===== config.mk =====
export PLATFORM = ihp-sg13g2
export DESIGN_NAME = guess_ctrl_flat
export DESIGN_NICKNAME = d
export VERILOG_FILES = /design/src/rtl/guess_ctrl_if.sv /design/src/rtl/guess_ctrl.sv /design/src/flat_wrapper.sv
export SDC_FILE = /design/constraint.sdc
export NUM_CORES = 1
export LEC_CHECK = 0
export ABC_AREA = 0
export BUFFER_PORTS_ARGS = -buffer_cell sg13g2_buf_4
export CORE_MARGIN = 20
export CORE_UTILIZATION = 42
export CTS_BUF_LIST = sg13g2_buf_2 sg13g2_buf_4 sg13g2_buf_8
export DETAILED_ROUTE_END_ITERATION = 16
export HOLD_SLACK_MARGIN = 0.06
export PLACE_DENSITY_LB_ADDON = 0.3
export SKIP_LAST_GASP = 1
export SYNTH_ARGS = -nofsm -noshare
export SYNTH_HDL_FRONTEND = slang
export SYNTH_SLANG_ARGS = --single-unit
export TNS_END_PERCENT = 100

===== constraint.sdc =====
create_clock -name clk -period 1.92 [get_ports clk]
set_clock_uncertainty 0.2 [all_clocks]
set_input_delay 0.096 -clock clk [delete_from_list [all_inputs] [get_ports clk]]
set_output_delay 0.096 -clock clk [all_outputs]
set_load 0.1 [all_outputs]

===== src/rtl/guess_ctrl_if.sv =====
// rtl/guess_ctrl_if.sv - keypad, Match and display signals of the guess-number sequencer
interface guess_ctrl_if;
  // keypad side
  logic       new_game;
  logic       key_valid;
  logic [3:0] key_digit;
  logic       key_clr;
  logic       key_enter;
  // Match comparator side
  logic [2:0] r_a;
  logic [2:0] r_b;
  logic [3:0] q1, q2, q3, q4;
  logic [3:0] a1, a2, a3, a4;
  logic       match;
  // latched results and status for the display
  logic [2:0] res_a;
  logic [2:0] res_b;
  logic       res_valid;
  logic [3:0] tries;
  logic [2:0] pos;
  logic       err;
  logic       setting;
  logic       win;
  logic       lose;

  modport master (
    output new_game, key_valid, key_digit, key_clr, key_enter, r_a, r_b,
    input  q1, q2, q3, q4, a1, a2, a3, a4, match,
    input  res_a, res_b, res_valid, tries, pos, err, setting, win, lose
  );

  modport slave (
    input  new_game, key_valid, key_digit, key_clr, key_enter, r_a, r_b,
    output q1, q2, q3, q4, a1, a2, a3, a4, match,
    output res_a, res_b, res_valid, tries, pos, err, setting, win, lose
  );
endinterface


===== src/rtl/guess_ctrl.sv =====
// rtl/guess_ctrl.sv - xAyB game sequencer: secret/guess entry, scoring handshake, win/lose
module guess_ctrl #(
  parameter int MAX_TRY = 8
) (
  input  logic       clk,
  input  logic       rst,
  guess_ctrl_if.slave bus
);

  typedef enum logic [2:0] {
    IDLE  = 3'd0,
    SET   = 3'd1,
    GUESS = 3'd2,
    CHECK = 3'd3,
    WIN   = 3'd4,
    LOSE  = 3'd5
  } state_t;

  state_t     state;
  logic [3:0] q [4];
  logic [3:0] a [4];
  logic [2:0] res_a, res_b;
  logic       res_valid, match, err, setting, win, lose;
  logic [3:0] tries;
  logic [2:0] pos;

  // the entry being edited: secret while in SET, guess otherwise
  logic [3:0] cur [4];
  logic       dup;
  logic       reject;
  logic [4:0] tries_next;

  // duplicate check only looks at digits already entered (index < pos),
  // so a stale guess from the previous round never blocks a new digit
  always_comb begin
    dup = 1'b0;
    for (int i = 0; i < 4; i++) begin
      cur[i] = (state == SET) ? q[i] : a[i];
      if (3'(i) < pos && cur[i] == bus.key_digit) dup = 1'b1;
    end
    reject     = (bus.key_digit > 4'd9) || (pos == 3'd4) || dup;
    tries_next = {1'b0, tries} + 5'd1;
  end

  // single sequencer: state, entry registers, score latch and registered flags
  always_ff @(posedge clk or posedge rst) begin
    if (rst) begin
      state     <= IDLE;
      for (int i = 0; i < 4; i++) begin
        q[i] <= 4'd0;
        a[i] <= 4'd0;
      end
      res_a     <= 3'd0;
      res_b     <= 3'd0;
      res_valid <= 1'b0;
      match     <= 1'b0;
      err       <= 1'b0;
      setting   <= 1'b0;
      win       <= 1'b0;
      lose      <= 1'b0;
      tries     <= 4'd0;
      pos       <= 3'd0;
    end else begin
      err       <= 1'b0;
      res_valid <= 1'b0;
      match     <= 1'b0;
      if (bus.new_game) begin
        state   <= SET;
        for (int i = 0; i < 4; i++) begin
          q[i] <= 4'd0;
          a[i] <= 4'd0;
        end
        res_a   <= 3'd0;
        res_b   <= 3'd0;
        tries   <= 4'd0;
        pos     <= 3'd0;
        setting <= 1'b1;
        win     <= 1'b0;
        lose    <= 1'b0;
      end else begin
        case (state)
          SET, GUESS: begin
            if (bus.key_clr) begin
              pos <= 3'd0;
              for (int i = 0; i < 4; i++) begin
                if (state == SET) q[i] <= 4'd0;
                else              a[i] <= 4'd0;
              end
            end else if (bus.key_enter) begin
              if (pos != 3'd4) begin
                err <= 1'b1;
              end else if (state == SET) begin
                state   <= GUESS;
                pos     <= 3'd0;
                setting <= 1'b0;
              end else begin
                state <= CHECK;
                match <= 1'b1;
              end
            end else if (bus.key_valid) begin
              if (reject) begin
                err <= 1'b1;
              end else begin
                // the first digit of an entry also wipes the rest, which is
                // how the previous guess is retired on the first keypress
                for (int i = 0; i < 4; i++) begin
                  if (3'(i) == pos || (pos == 3'd0 && i != 0)) begin
                    if (state == SET) q[i] <= (3'(i) == pos) ? bus.key_digit : 4'd0;
                    else              a[i] <= (3'(i) == pos) ? bus.key_digit : 4'd0;
                  end
                end
                pos <= pos + 3'd1;
              end
            end
          end
          CHECK: begin
            res_a     <= bus.r_a;
            res_b     <= bus.r_b;
            res_valid <= 1'b1;
            pos       <= 3'd0;
            if (tries_next <= 5'(MAX_TRY)) tries <= tries_next[3:0];
            if (bus.r_a == 3'd4) begin
              state <= WIN;
              win   <= 1'b1;
            end else if (tries_next >= 5'(MAX_TRY)) begin
              state <= LOSE;
              lose  <= 1'b1;
            end else begin
              state <= GUESS;
            end
          end
          default: ;
        endcase
      end
    end
  end

  assign bus.q1        = q[0];
  assign bus.q2        = q[1];
  assign bus.q3        = q[2];
  assign bus.q4        = q[3];
  assign bus.a1        = a[0];
  assign bus.a2        = a[1];
  assign bus.a3        = a[2];
  assign bus.a4        = a[3];
  assign bus.match     = match;
  assign bus.res_a     = res_a;
  assign bus.res_b     = res_b;
  assign bus.res_valid = res_valid;
  assign bus.tries     = tries;
  assign bus.pos       = pos;
  assign bus.err       = err;
  assign bus.setting   = setting;
  assign bus.win       = win;
  assign bus.lose      = lose;

endmodule


===== src/flat_wrapper.sv =====
// flat-port wrapper written by rule: the top's interface ports become plain ports
module guess_ctrl_flat 
#(
  parameter int MAX_TRY = 8
)
  (clk, rst, bus_new_game, bus_key_valid, bus_key_digit, bus_key_clr, bus_key_enter, bus_r_a, bus_r_b, bus_q1, bus_q2, bus_q3, bus_q4, bus_a1, bus_a2, bus_a3, bus_a4, bus_match, bus_res_a, bus_res_b, bus_res_valid, bus_tries, bus_pos, bus_err, bus_setting, bus_win, bus_lose);
  guess_ctrl_if bus_i ();
  input  logic clk;
  input  logic rst;
  input wire logic [$bits(bus_i.new_game)-1:0] bus_new_game;
  input wire logic [$bits(bus_i.key_valid)-1:0] bus_key_valid;
  input wire logic [$bits(bus_i.key_digit)-1:0] bus_key_digit;
  input wire logic [$bits(bus_i.key_clr)-1:0] bus_key_clr;
  input wire logic [$bits(bus_i.key_enter)-1:0] bus_key_enter;
  input wire logic [$bits(bus_i.r_a)-1:0] bus_r_a;
  input wire logic [$bits(bus_i.r_b)-1:0] bus_r_b;
  output wire logic [$bits(bus_i.q1)-1:0] bus_q1;
  output wire logic [$bits(bus_i.q2)-1:0] bus_q2;
  output wire logic [$bits(bus_i.q3)-1:0] bus_q3;
  output wire logic [$bits(bus_i.q4)-1:0] bus_q4;
  output wire logic [$bits(bus_i.a1)-1:0] bus_a1;
  output wire logic [$bits(bus_i.a2)-1:0] bus_a2;
  output wire logic [$bits(bus_i.a3)-1:0] bus_a3;
  output wire logic [$bits(bus_i.a4)-1:0] bus_a4;
  output wire logic [$bits(bus_i.match)-1:0] bus_match;
  output wire logic [$bits(bus_i.res_a)-1:0] bus_res_a;
  output wire logic [$bits(bus_i.res_b)-1:0] bus_res_b;
  output wire logic [$bits(bus_i.res_valid)-1:0] bus_res_valid;
  output wire logic [$bits(bus_i.tries)-1:0] bus_tries;
  output wire logic [$bits(bus_i.pos)-1:0] bus_pos;
  output wire logic [$bits(bus_i.err)-1:0] bus_err;
  output wire logic [$bits(bus_i.setting)-1:0] bus_setting;
  output wire logic [$bits(bus_i.win)-1:0] bus_win;
  output wire logic [$bits(bus_i.lose)-1:0] bus_lose;
  assign bus_i.new_game = bus_new_game;
  assign bus_i.key_valid = bus_key_valid;
  assign bus_i.key_digit = bus_key_digit;
  assign bus_i.key_clr = bus_key_clr;
  assign bus_i.key_enter = bus_key_enter;
  assign bus_i.r_a = bus_r_a;
  assign bus_i.r_b = bus_r_b;
  assign bus_q1 = bus_i.q1;
  assign bus_q2 = bus_i.q2;
  assign bus_q3 = bus_i.q3;
  assign bus_q4 = bus_i.q4;
  assign bus_a1 = bus_i.a1;
  assign bus_a2 = bus_i.a2;
  assign bus_a3 = bus_i.a3;
  assign bus_a4 = bus_i.a4;
  assign bus_match = bus_i.match;
  assign bus_res_a = bus_i.res_a;
  assign bus_res_b = bus_i.res_b;
  assign bus_res_valid = bus_i.res_valid;
  assign bus_tries = bus_i.tries;
  assign bus_pos = bus_i.pos;
  assign bus_err = bus_i.err;
  assign bus_setting = bus_i.setting;
  assign bus_win = bus_i.win;
  assign bus_lose = bus_i.lose;
  guess_ctrl #(.MAX_TRY(MAX_TRY)) u_core (.clk(clk), .rst(rst), .bus(bus_i));
endmodule

# After elaboration in Yosys (flattened, before gate mapping)
# Index checks and enable logic that the tools add are counted.
word_totals:
  output_inout_bits: 51
  in_bits: 16
  ff_bits: 54
op_classes:
  muxes: 92
  order_cmp: 7
  n_reduce_logical: 38
  eq_ne: 26
  n_addsub: 2
ops:
  columns: ["cell", "n"]
  rows:
  - ["16-bit two-way mux", 12]
  - ["4-bit two-way mux", 28]
  - ["3-bit two-way mux", 17]
  - ["6-bit AND reduction", 8]
  - ["1-bit two-way mux", 33]
  - ["3-bit != test, second input constant", 6]
  - ["3-bit nonzero test", 6]
  - ["4-bit equality test", 4]
  - ["5-bit != test, second input constant", 3]
  - ["2-bit nonzero test", 7]
  - ["3-bit one-hot mux with 2 select lines", 2]
  - ["5-bit AND reduction", 2]
  - ["2-bit != test, second input constant", 4]
  - ["2-bit by 3-bit equality test with 1-bit output, first input constant", 2]
  - ["3-bit by 2-bit equality test with 1-bit output, second input constant", 2]
  - ["3-bit equality test, second input constant", 2]
  - ["1-bit by 3-bit less-than comparator with 1-bit output, first input constant", 2]
  - ["2-bit by 3-bit less-than comparator with 1-bit output, first input constant", 2]
  - ["4-bit by 1-bit adder with 5-bit output, second input constant", 1]
  - ["5-bit by 4-bit greater-or-equal comparator with 1-bit output, second input constant", 1]
  - ["5-bit by 4-bit less-or-equal comparator with 1-bit output, second input constant", 1]
  - ["1-bit logical OR", 5]
  - ["5-bit by 4-bit != test with 1-bit output, second input constant", 1]
  - ["4-bit > comparator, second input constant", 1]
  - ["9 further kinds", 13]

# Depth between registers and ports, before layout
# Gate-level depths: netlist of the first run.
logic_depth:
  depth_word: 15
  mapped_depth: 11
  depth_no_buf: 7

# Worst setup path before layout of the first run
# Ideal clock, no wire load.
synth_path:
  path_kind: "reg2reg"
  startpoint: "register u_core.pos[2] (netlist: u_core.bus.pos[2])"
  endpoint: "register u_core.pos[0] (netlist: u_core.bus.pos[0])"
  n_path_buf: 2
  arrival_time_ns: 1.523
  setup_time_ns: 0.135
  t_required_ns: 1.585
  stages_incl_launch_ff: 10
  path_slack_ns: 0.062
  path_cell_list: "dfrbpq_1 > buf_1 > inv_1 > nor4_1 > a22oi_1 > a221oi_1 > a221oi_1 > buf_1 > and3_1 > nor4_2"
synth_between:
  elab_chain_cells: 9
  word_cells_on_any_way: 19
  classes_between: "4 x order compare; 4 x eq/ne; 4 x mux; 7 x reduce/logical"
synth_rtl:
  columns: ["element", "line_no", "rtl"]
  rows:
  - ["from (decl)", "guess_ctrl.sv:25", "logic [2:0] pos;"]
  - ["from (signal assigned)", "guess_ctrl.sv:112", "pos <= pos + 3'd1;"]
  - ["1-bit by 3-bit less-than comparator with 1-bit output", "guess_ctrl.sv:39", "if (3'(i) < pos && cur[i] == bus.key_digit) dup = 1'b1;"]
  - ["1-bit logical AND", "guess_ctrl.sv:39", null]
  - ["1-bit two-way mux (4 in series)", "guess_ctrl.sv:39", null]
  - ["1-bit logical OR", "guess_ctrl.sv:41", "reject = (bus.key_digit > 4'd9) || (pos == 3'd4) || dup;"]
  - ["5-bit != test (no line)", null, null]
  - ["5-bit AND reduction (no line) (*)", null, null]
# Every way passes the cells marked *; elsewhere a longest branch is shown, timed or not.
# A chain may end at the register's enable or synchronous reset.

# Worst setup path in the final report of the first run
layout_path:
  startpoint: "register u_core.state[0]"
  endpoint: "register u_core.pos[0] (netlist: u_core.bus.pos[0])"
layout_between:
  elab_chain_cells: 11
  word_cells_on_any_way: 29
  classes_between: "11 x eq/ne; 10 x mux; 8 x reduce/logical"
layout_rtl:
  columns: ["element", "line_no", "rtl"]
  rows:
  - ["from (decl)", "guess_ctrl.sv:19", "state_t state;"]
  - ["from (signal assigned)", "guess_ctrl.sv:48", "state <= IDLE;"]
  - ["from (signal assigned)", "guess_ctrl.sv:68", "state <= SET;"]
  - ["from (signal assigned)", "guess_ctrl.sv:93", "state <= GUESS;"]
  - ["3-bit by 1-bit equality test with 1-bit output", "guess_ctrl.sv:38, guess_ctrl.sv:81, guess_ctrl.sv:92", null]
  - ["4-bit two-way mux", "guess_ctrl.sv:38", "cur[i] = (state == SET) ? q[i] : a[i];"]
  - ["4-bit equality test", "guess_ctrl.sv:39", null]
  - ["1-bit logical AND", "guess_ctrl.sv:39", null]
  - ["1-bit two-way mux (4 in series)", "guess_ctrl.sv:39", null]
  - ["1-bit logical OR", "guess_ctrl.sv:41", null]
  - ["5-bit != test (no line)", null, null]
  - ["5-bit AND reduction (no line)", null, null]
# Parallel ways exist; a longest one is shown, timed or not.

==> results.cfg, run 1 <==
[global_routing]
antenna_found_initial = 0
gr-total-overflow = 0
grt_max_degree = 9
grt_usage_pct = 7.984
grt_pass1_wl_um = 24280
grt_pass1_vias = 3632

[worst_hold_path]
min_from = u_core.bus.lose$_DFFE_PP0P_
hold_class = flop to flop

[sta]
hold_viol = 0
fin_ws_ns = 0.008810
tightest_slew_ns = 0.3901
fmax_ghz = 0.5232
slew_violations = 0
fin_crit_sh_pct = 99.54
fin_crit_ns = 1.911
rsz0062_at_grt = yes
drv_fanout = 0
setup_viol = 0
maxSlewHeadroom_pct = 84.44

[logic_synthesis]
synth_top_cells_by_area = dfrbpq_1 (41%), nand2_1 (6.4%), a21o_1 (5.7%), a221oi_1 (5.6%), a21oi_1 (4.2%)
ys_types = 36
yosys.cell_count.top_type = nand2_1
synthMuxAreaShare_pct = 1.129
seq_area_frac_synth_pct = 41.15
synth_comb_area_leader = simple AND/OR/NAND/NOR gates
yosys-top-cells-count = nand2_1 (57), dfrbpq_1 (54), nor2_1 (36)
yosysTopAreaCell = dfrbpq_1
yosysWarnings = 1
netlist_instances = 435
synth_compound_area_share_pct = 19.13
synth.top_cell.area_share_pct = 41.15
ys_ff_latch = 54
synth-xor-area-share_pct = 2.032
synth_ff_type = dfrbpq_1
synth_area_mm2 = 0.006428
synth_nets = 451
synth_area_per_cell_um2 = 14.78
synth-simple-area-share_pct = 26.70

[critical_path]
cp_slowest_cell = dfrbpq_2
start_kind = flop
critPathMaxFanout = 7
crit_required_ns = 1.82
critPathMaxStageDelay_ns = 0.20
r2r_start = u_core.state[0]$_DFFE_PP0P_
path_class = flop to flop
worstPathArrival_ns = 1.81
path_buf_inv = 3
worstPathCellList = nor2b_2 > buf_8 > a21oi_1 > nor4_2 > a221oi_1 > a221oi_1 > buf_2 > buf_2 > a21oi_1 > nor4_2
startpoint = u_core.state[0]$_DFFE_PP0P_
path_delay_family = simple AND/OR/NAND/NOR gates
critPathCaptureType = flop

[power]
combPwrFrac_pct = 12.1
p_clk_share_pct = 18.8
p_int_mw = 1.802
seqPwrFrac_pct = 69.0
switching_share_pct = 18.88
finalPower_mw = 2.223
total_leakage_power_nw = 471.7
ir_drop_mv = 6.523
power.net_switching_mw = 0.4197
powerDensity_mw_per_mm2 = 276.1

[routing]
avgViaCountPerCell = 6.593
avgRoutedWirePerCell_um = 27.85
drc_errors = 0
ant_nets = 0
drt-initial-drc-count = 259
num_vias = 3771
drt_pass1_iterations = 5
wirelength_um = 15930

[finish]
area_growth_pct = 25.23
antenna_cells = 0
postLayoutCoreUtil_pct = 53.95
nets = 588
final_layout_size_suffix_gt1_share_pct = 19.76
n_fill_cell = 877
seq_area_mm2 = 0.002647
multi_input_area_mm2 = 0.003184
fin_area_mm2 = 0.008050

[run]
maxCapViolCount = 0

[place]
dp_hpwl_um = 12420
pre_cts_ws_ns = -0.07604
gp_congestion = 0.5124
dpl-instance-area_mm2 = 0.007435
port_buffers = 66

[clock_network]
numCtsBuffers = 9
tritoncts = done
cts_sinks = 54
clockBufferDepth = 2
cts_root_buf = buf_4
insertion_delay_ns = 0.25
htree_levels = 3
clk_pin_slew_ns = 0.05

[floorplan]
die_h_um = 163.7
die_area_mm2 = 0.02680
num_rows = 32
tap_cells = 0
die_w_um = 163.7
core_area_mm2 = 0.01492
io-pin-count = 67
start_util_pct = 43.08

[status]
outcome = complete, no violations
power by group through the flow:
stage	clock, mW	sequential (mW)	combinational [mW]
after CTS	0.431	1.53	0.256
after detailed placement	0	1.56	0.234
final	0.419	1.53	0.270
after floorplan	0	1.60	0.124
after global placement	0	1.56	0.230
after global routing	0.478	1.53	0.288
what timing repair did:
action	4_1_cts	5_1_grt
gates resized for setup	1	24
pin swaps	1	18
endpoints found under the hold margin	31	0
setup endpoints to repair	24	34
setup buffers	5	10
hold buffers	16	0
state kept, by name, summed over array words and instances, names as in the netlist:
signal	count
u_core.bus.a1	4
u_core.bus.a2	4
u_core.bus.a3	4
u_core.bus.a4	4
u_core.bus.q1	4
u_core.bus.q2	4
u_core.bus.q3	4
u_core.bus.q4	4
u_core.bus.tries	4
u_core.bus.pos	3
u_core.bus.res_a	3
u_core.bus.res_b	3
u_core.state	3
u_core.bus.err	1
u_core.bus.lose	1
u_core.bus.match	1
u_core.bus.res_valid	1
u_core.bus.setting	1
u_core.bus.win	1
cell families (layout without fill, tap and decap cells):
kind of cell,count (synthesis),count (layout)
DFF,54,54
and+or+nand+nor,193,193
muxes,4,4
buffers and inverters,67,204
xor gates and xnor gates,9,9
AOI/OAI and AO/OA,108,108
placed cells by master (no fill, tap or decap), drive strengths merged, types with 15 or more instances in the layout:
cell type    synthesis  layout
o21ai               19      19
a221oi              25      25
a21oi               30      30
nor2                38      38
dlygate4sd3          0      16
a21o                29      29
inv                 30      32
nand2               58      58
nand4               17      17
dfrbpq              54      54
buf                 37     156
nand3               15      15
tightest hold or removal path, cell delays in order (launching register included):
cell	delay, ns
dfrbpq_1	0.19
inv_1	0.03
a21oi_1	0.05
path summary, 6_finish.rpt:
check	endpoint	slack, ns	cells after the start
setup / recovery	u_core.bus.pos[0]$_DFFE_PP0P_	0.009	10
hold / removal	u_core.bus.lose$_DFFE_PP0P_	0.09	2
setup reg to reg	u_core.bus.pos[0]$_DFFE_PP0P_	0.009	10
hold reg to reg	u_core.bus.lose$_DFFE_PP0P_	0.09	2
max in group asynchronous	u_core.bus.a2[3]$_DFFE_PP0P_	0.68	5
min in group asynchronous	u_core.bus.a4[0]$_DFFE_PP0P_	0.41	3
layer usage:
layer / GRT usage [%] / share of wire (%) / up-vias / wire length, um
Metal1: - / - / 1848 / -
Metal2: 20.13 / 50 / 1727 / 7974
Metal3: 12.43 / 44 / 189 / 6965
Metal4: 0.3098 / 6.0 / 7 / 961
Metal5: 0 / 0.16 / - / 25
metrics by stage:
stage / setup TNS [ns] / std cells / hold slack (ns)
3_5_place_dp: -0.4946 / 532 / 0.04348
3_3_place_gp: -0.04273 / 532 / 0.04126
2_1_floorplan: 0 / 435 / -0.01870
5_1_grt: -0.7479 / 572 / 0.1135
4_1_cts: 0 / 564 / 0.09837
6_report: 0 / 572 / 0.09298
area by class of cell:
| cell class | count | area share, % |
|---|---|---|
| Clock buffer | 9 | 1.623 |
| Clock inverter | 2 | 0.1352 |
| Inverter | 30 | 2.028 |
| Multi-Input combinational cell | 314 | 39.55 |
| Sequential cell | 54 | 32.88 |
| Timing Repair Buffer | 163 | 23.78 |
Note: power is estimated with default switching activity, not from simulation.
==> inputs of run 2 (changes only) <==
--- a/config.mk
+++ b/config.mk
@@ -12,6 +12,7 @@
 export CTS_BUF_LIST = sg13g2_buf_2 sg13g2_buf_4 sg13g2_buf_8
 export DETAILED_ROUTE_END_ITERATION = 16
 export HOLD_SLACK_MARGIN = 0.06
+export MAX_ROUTING_LAYER = Metal4
 export PLACE_DENSITY_LB_ADDON = 0.3
 export SKIP_LAST_GASP = 1
 export SYNTH_ARGS = -nofsm -noshare
==> results.cfg, run 2 (synthesized netlist as in run 1, its figures left out) <==
[status]
outcome = complete, no violations

[sta]
slew_violations = 0
tightest_slew_ns = 0.3917
maxSlewHeadroom_pct = 84.38
fmax_ghz = 0.5315
fin_crit_ns = 1.882
rsz0062_at_grt = yes
fin_ws_ns = 0.03848
hold_viol = 0
fin_crit_sh_pct = 98.00
drv_fanout = 0
setup_viol = 0

[global_routing]
grt_pass1_wl_um = 24350
grt_max_degree = 9
grt_pass1_vias = 3658
grt_usage_pct = 11.10
gr-total-overflow = 0
antenna_found_initial = 0

[routing]
wirelength_um = 15960
num_vias = 3772
drc_errors = 0
avgRoutedWirePerCell_um = 27.91
avgViaCountPerCell = 6.594
ant_nets = 0
drt_pass1_iterations = 5
drt-initial-drc-count = 270

[clock_network]
insertion_delay_ns = 0.24
clk_pin_slew_ns = 0.05
numCtsBuffers = 9
tritoncts = done
cts_sinks = 54
clockBufferDepth = 2
cts_root_buf = buf_4
htree_levels = 3

[critical_path]
reg2reg_slack_ns = 0.04
endpoint = u_core.bus.pos[0]$_DFFE_PP0P_
critPathMaxStageDelay_ns = 0.20
path_buf_inv = 3
crit_required_ns = 1.82
worstPathCellList = nor2b_2 > buf_8 > a21oi_1 > nor4_2 > a221oi_1 > a221oi_1 > buf_2 > buf_2 > a21oi_1 > nor4_2
cp_slowest_cell = dfrbpq_2
worstPathArrival_ns = 1.78
startpoint = u_core.state[0]$_DFFE_PP0P_
path_delay_family = simple AND/OR/NAND/NOR gates
reg2reg_depth = 10
critPathCaptureType = flop
r2r_start = u_core.state[0]$_DFFE_PP0P_
start_kind = flop
r2r-end = u_core.bus.pos[0]$_DFFE_PP0P_
path_class = flop to flop
crit_cells = 10
critPathMaxFanout = 7

[floorplan]
tap_cells = 0
num_rows = 32
core_area_mm2 = 0.01492
die_h_um = 163.7
die_area_mm2 = 0.02680
start_util_pct = 43.08
die_w_um = 163.7
io-pin-count = 67

[finish]
postLayoutCoreUtil_pct = 53.96
final_cell_mix = buf_4 (77), buf_1 (59), nand2_1 (56), dfrbpq_1 (53), nor2_1 (36)
n_fill_cell = 878
area_growth_pct = 25.26
final_layout_size_suffix_gt1_share_pct = 19.93
nets = 588
antenna_cells = 0
final_common_cell = buf_4

[place]
port_buffers = 66
pre_cts_ws_ns = -0.07604
dp_hpwl_um = 12420
gp_congestion = 0.6334

[power]
powerDensity_mw_per_mm2 = 275.8
total_leakage_power_nw = 471.4
ir_drop_mv = 6.518

[run]
maxCapViolCount = 0

[worst_hold_path]
hold_class = flop to flop
-- run 2: cell count changes in the layout (fill, tap and decap cells not counted) --
cell and change:
buf_1 -1, buf_2 +1
-- run 2: cell type report --
| type | instances | area (um2) | share of cell area [%] |
|---|---|---|---|
| sequential | 54 | 2647 | 32.88 |
| timing repair buffer | 163 | 1916 | 23.79 |
| multi-input combinational | 314 | 3184 | 39.54 |
| inverter | 30 | 163.3 | 2.028 |
| clock inverter | 2 | 10.89 | 0.1352 |
| clock buffer | 9 | 130.6 | 1.622 |
-- run 2: worst min-delay path by stage --
stage / slack, ns / start / endpoint / depth (start not counted)
finish: 0.09 / u_core.bus.lose$_DFFE_PP0P_ / u_core.bus.lose$_DFFE_PP0P_ / 2
global route: 0.11 / u_core.bus.lose$_DFFE_PP0P_ / u_core.bus.lose$_DFFE_PP0P_ / 2
CTS: 0.1 / u_core.bus.lose$_DFFE_PP0P_ / u_core.bus.lose$_DFFE_PP0P_ / 2
detailed placement: 0.04 / bus_new_game / u_core.bus.lose$_DFFE_PP0P_ / 2
global placement: 0.04 / bus_new_game / u_core.bus.lose$_DFFE_PP0P_ / 2
floorplan: -0.02 / bus_key_enter / u_core.bus.match$_DFF_PP0_ / 2
-- run 2: worst reg2reg max path, delay by kind of cell, from the launching register on --
kind | cells | stage delay, ns
compound gates | 4 | 0.44
buf+inv | 3 | 0.42
simple gates | 3 | 0.48
flops | 1 | 0.20
-- run 2: power by group --
part | switching (mW) | internal [mW]
clock network | 0.241 | 0.176
registers | 0.0101 | 1.52
logic | 0.167 | 0.102
total | 0.418 | 1.80
-- run 2: metrics by stage --
step	cell area (um2)	TNS, ns	hold WS (ns)	instances	total power, mW
6_report	8052	0	0.09252	572	2.221
4_1_cts	7878	0	0.09837	564	2.220
2_1_floorplan	6428	0	-0.01870	435	1.722
3_5_place_dp	7435	-0.4946	0.04348	532	1.790
5_1_grt	8052	-0.7458	0.1135	572	2.299
3_3_place_gp	7435	-0.04273	0.04126	532	1.787
-- run 2: layer usage --
layer,wire (um),GRT usage [%],vias up,part of all wire [%]
Metal1,-,-,1844,-
Metal2,7864,20.19,1735,49
Metal3,6992,12.42,193,44
Metal4,1107,0.3098,0,6.9
Metal5,0,-,-,0
-- run 2: what timing repair did --
| item | in CTS | in global routing |
|---|---|---|
| hold buffers | 16 | 0 |
| cloned | 0 | 0 |
| setup buffers | 5 | 10 |
| setup endpoints to repair | 24 | 34 |
| resized for setup | 1 | 25 |
| pin swaps | 1 | 18 |
| endpoints found under the hold margin | 31 | 0 |
==> inputs of run 3 (changes only) <==
--- a/config.mk
+++ b/config.mk
@@ -7,6 +7,8 @@
 export LEC_CHECK = 0
 export ABC_AREA = 0
 export BUFFER_PORTS_ARGS = -buffer_cell sg13g2_buf_4
+export CELL_PAD_IN_SITES_DETAIL_PLACEMENT = 1
+export CELL_PAD_IN_SITES_GLOBAL_PLACEMENT = 1
 export CORE_MARGIN = 20
 export CORE_UTILIZATION = 42
 export CTS_BUF_LIST = sg13g2_buf_2 sg13g2_buf_4 sg13g2_buf_8
==> results.cfg, run 3 (synthesized netlist as in run 1, its figures left out) <==
[finish]
final_cell_mix = buf_4 (78), buf_1 (62), nand2_1 (57), dfrbpq_1 (52), nor2_1 (36)
final_common_cell = buf_4
postLayoutCoreUtil_pct = 54.71
area_growth_pct = 26.98
nets = 590
n_fill_cell = 1046
final_layout_size_suffix_gt1_share_pct = 18.47
stdcell_count = 574
antenna_cells = 0

[critical_path]
critPathCaptureType = flop
r2r_start = u_core.state[0]$_DFFE_PP0P_
r2r-end = u_core.bus.a2[0]$_DFFE_PP0P_
reg2reg_slack_ns = 0.02
worstPathArrival_ns = 1.83
start_kind = input port
crit_required_ns = 1.84
reg2reg_depth = 10
critPathMaxFanout = 7
path_class = input port to flop

[power]
ir_drop_mv = 17.34
total_leakage_power_nw = 418.9
finalPower_mw = 2.252
powerDensity_mw_per_mm2 = 275.9

[sta]
slew_violations = 0
rsz0062_at_grt = yes
fmax_ghz = 0.5223
drv_fanout = 0
fin_crit_sh_pct = 99.72
hold_viol = 0
setup_viol = 0
tightest_slew_ns = 0.3083
fin_crit_ns = 1.915
maxSlewHeadroom_pct = 87.71

[worst_hold_path]
min_from = u_core.bus.win$_DFFE_PP0P_
hold_class = flop to flop
hold_end = u_core.bus.win$_DFFE_PP0P_
hold_path_depth = 2

[clock_network]
tritoncts = done
htree_levels = 3
clockBufferDepth = 2
cts_root_buf = buf_4
cts_sinks = 54
numCtsBuffers = 9
insertion_delay_ns = 0.24
clk_pin_slew_ns = 0.05

[floorplan]
die_h_um = 163.7
num_rows = 32
die_area_mm2 = 0.02680
core_area_mm2 = 0.01492
io-pin-count = 67
start_util_pct = 43.08
die_w_um = 163.7
tap_cells = 0

[routing]
drt_pass1_iterations = 4
avgRoutedWirePerCell_um = 29.77
num_vias = 3666
ant_nets = 0
drt-initial-drc-count = 181
avgViaCountPerCell = 6.387
wirelength_um = 17090
drc_errors = 0

[global_routing]
grt_pass1_vias = 3794
gr-total-overflow = 0
grt_pass1_wl_um = 25980
antenna_found_initial = 0
grt_usage_pct = 11.86
grt_max_degree = 9

[place]
placed_cells = 529
gp_congestion = 0.6116
dp_hpwl_um = 13140
port_buffers = 66

[run]
maxCapViolCount = 0

[status]
outcome = complete, no violations
## run 3: changes by cell type in the layout (fill, tap and decap cells not counted), moves of 2 or more
cell / previous run / this run
buf_8: 4 / 8
nor3_1: 10 / 12
buf_1: 59 / 62
dlygate4sd3_1: 16 / 20
nor3_2: 3 / 1
buf_2: 16 / 5
## run 3: layout make-up
cell class | count | area (um2) | share of cell area (%)
clock inverters | 2 | 10.89 | 0.1334
clock buffers | 9 | 130.6 | 1.600
flip-flops and latches | 54 | 2649 | 32.45
multi-input cells | 314 | 3152 | 38.61
repair buffers | 165 | 2058 | 25.21
inverters | 30 | 163.3 | 2.000
## run 3: metal layers
layer	routed length, um	share of wire, %	track usage (%)	vias up
Metal4	631	3.7	0.05163	0
Metal2	9097	53	22.18	1725
Metal5	0	0	-	-
Metal1	-	-	-	1849
Metal3	7358	43	13.00	92
## run 3: worst max-delay path by stage
stage | from | endpoint | slack, ns | cells past startpoint
2_1_floorplan | u_core.bus.pos[2]$_DFFE_PP0P_ | u_core.bus.pos[0]$_DFFE_PP0P_ | 0.06 | 9
3_3_place_gp | u_core.state[2]$_DFFE_PP0P_ | u_core.bus.a4[3]$_DFFE_PP0P_ | 0.09 | 10
3_5_place_dp | u_core.state[0]$_DFFE_PP0P_ | u_core.bus.a2[0]$_DFFE_PP0P_ | -0.05 | 10
4_1_cts | u_core.state[2]$_DFFE_PP0P_ | u_core.bus.q4[2]$_DFFE_PP0P_ | 0.005 | 11
5_1_grt | u_core.state[0]$_DFFE_PP0P_ | u_core.bus.pos[1]$_DFFE_PP0P_ | -0.08 | 10
6_report | bus_key_digit[3] | u_core.bus.a2[2]$_DFFE_PP0P_ | 0.005 | 11
## run 3: metrics by stage
stage	TNS (ns)	hold WS [ns]	worst slack (ns)	instance area [um2]
floorplan	0	-0.01870	0.06183	6428
global placement	0	0.06620	0.08562	7493
detailed placement	-0.1916	0.07160	-0.05081	7493
CTS	0	0.1056	0.004672	7985
global route	-0.6263	0.1340	-0.07666	8163
finish	0	0.1041	0.005315	8163
## run 3: report_power, final
part | switching (mW) | internal [mW]
Clock | 0.260 | 0.177
Sequential | 0.0104 | 1.52
Combinational | 0.172 | 0.110
Total | 0.443 | 1.81
## run 3: critical path, cell delays in order
cell           delay (ns)
dlygate4sd3_1        0.36
buf_4                0.10
inv_1                0.14
a22oi_1              0.13
a221oi_1             0.17
a221oi_1             0.07
a221oi_1             0.19
buf_2                0.18
buf_1                0.12
and3_2               0.17
a21o_1               0.12
## run 3: what timing repair did
item | 4_1_cts | 5_1_grt
setup buffers | 1 | 13
setup endpoints to repair | 23 | 35
hold buffers | 20 | 0
hold endpoints to repair | 30 | 0
resized for setup | 2 | 11
pin swaps | 2 | 18
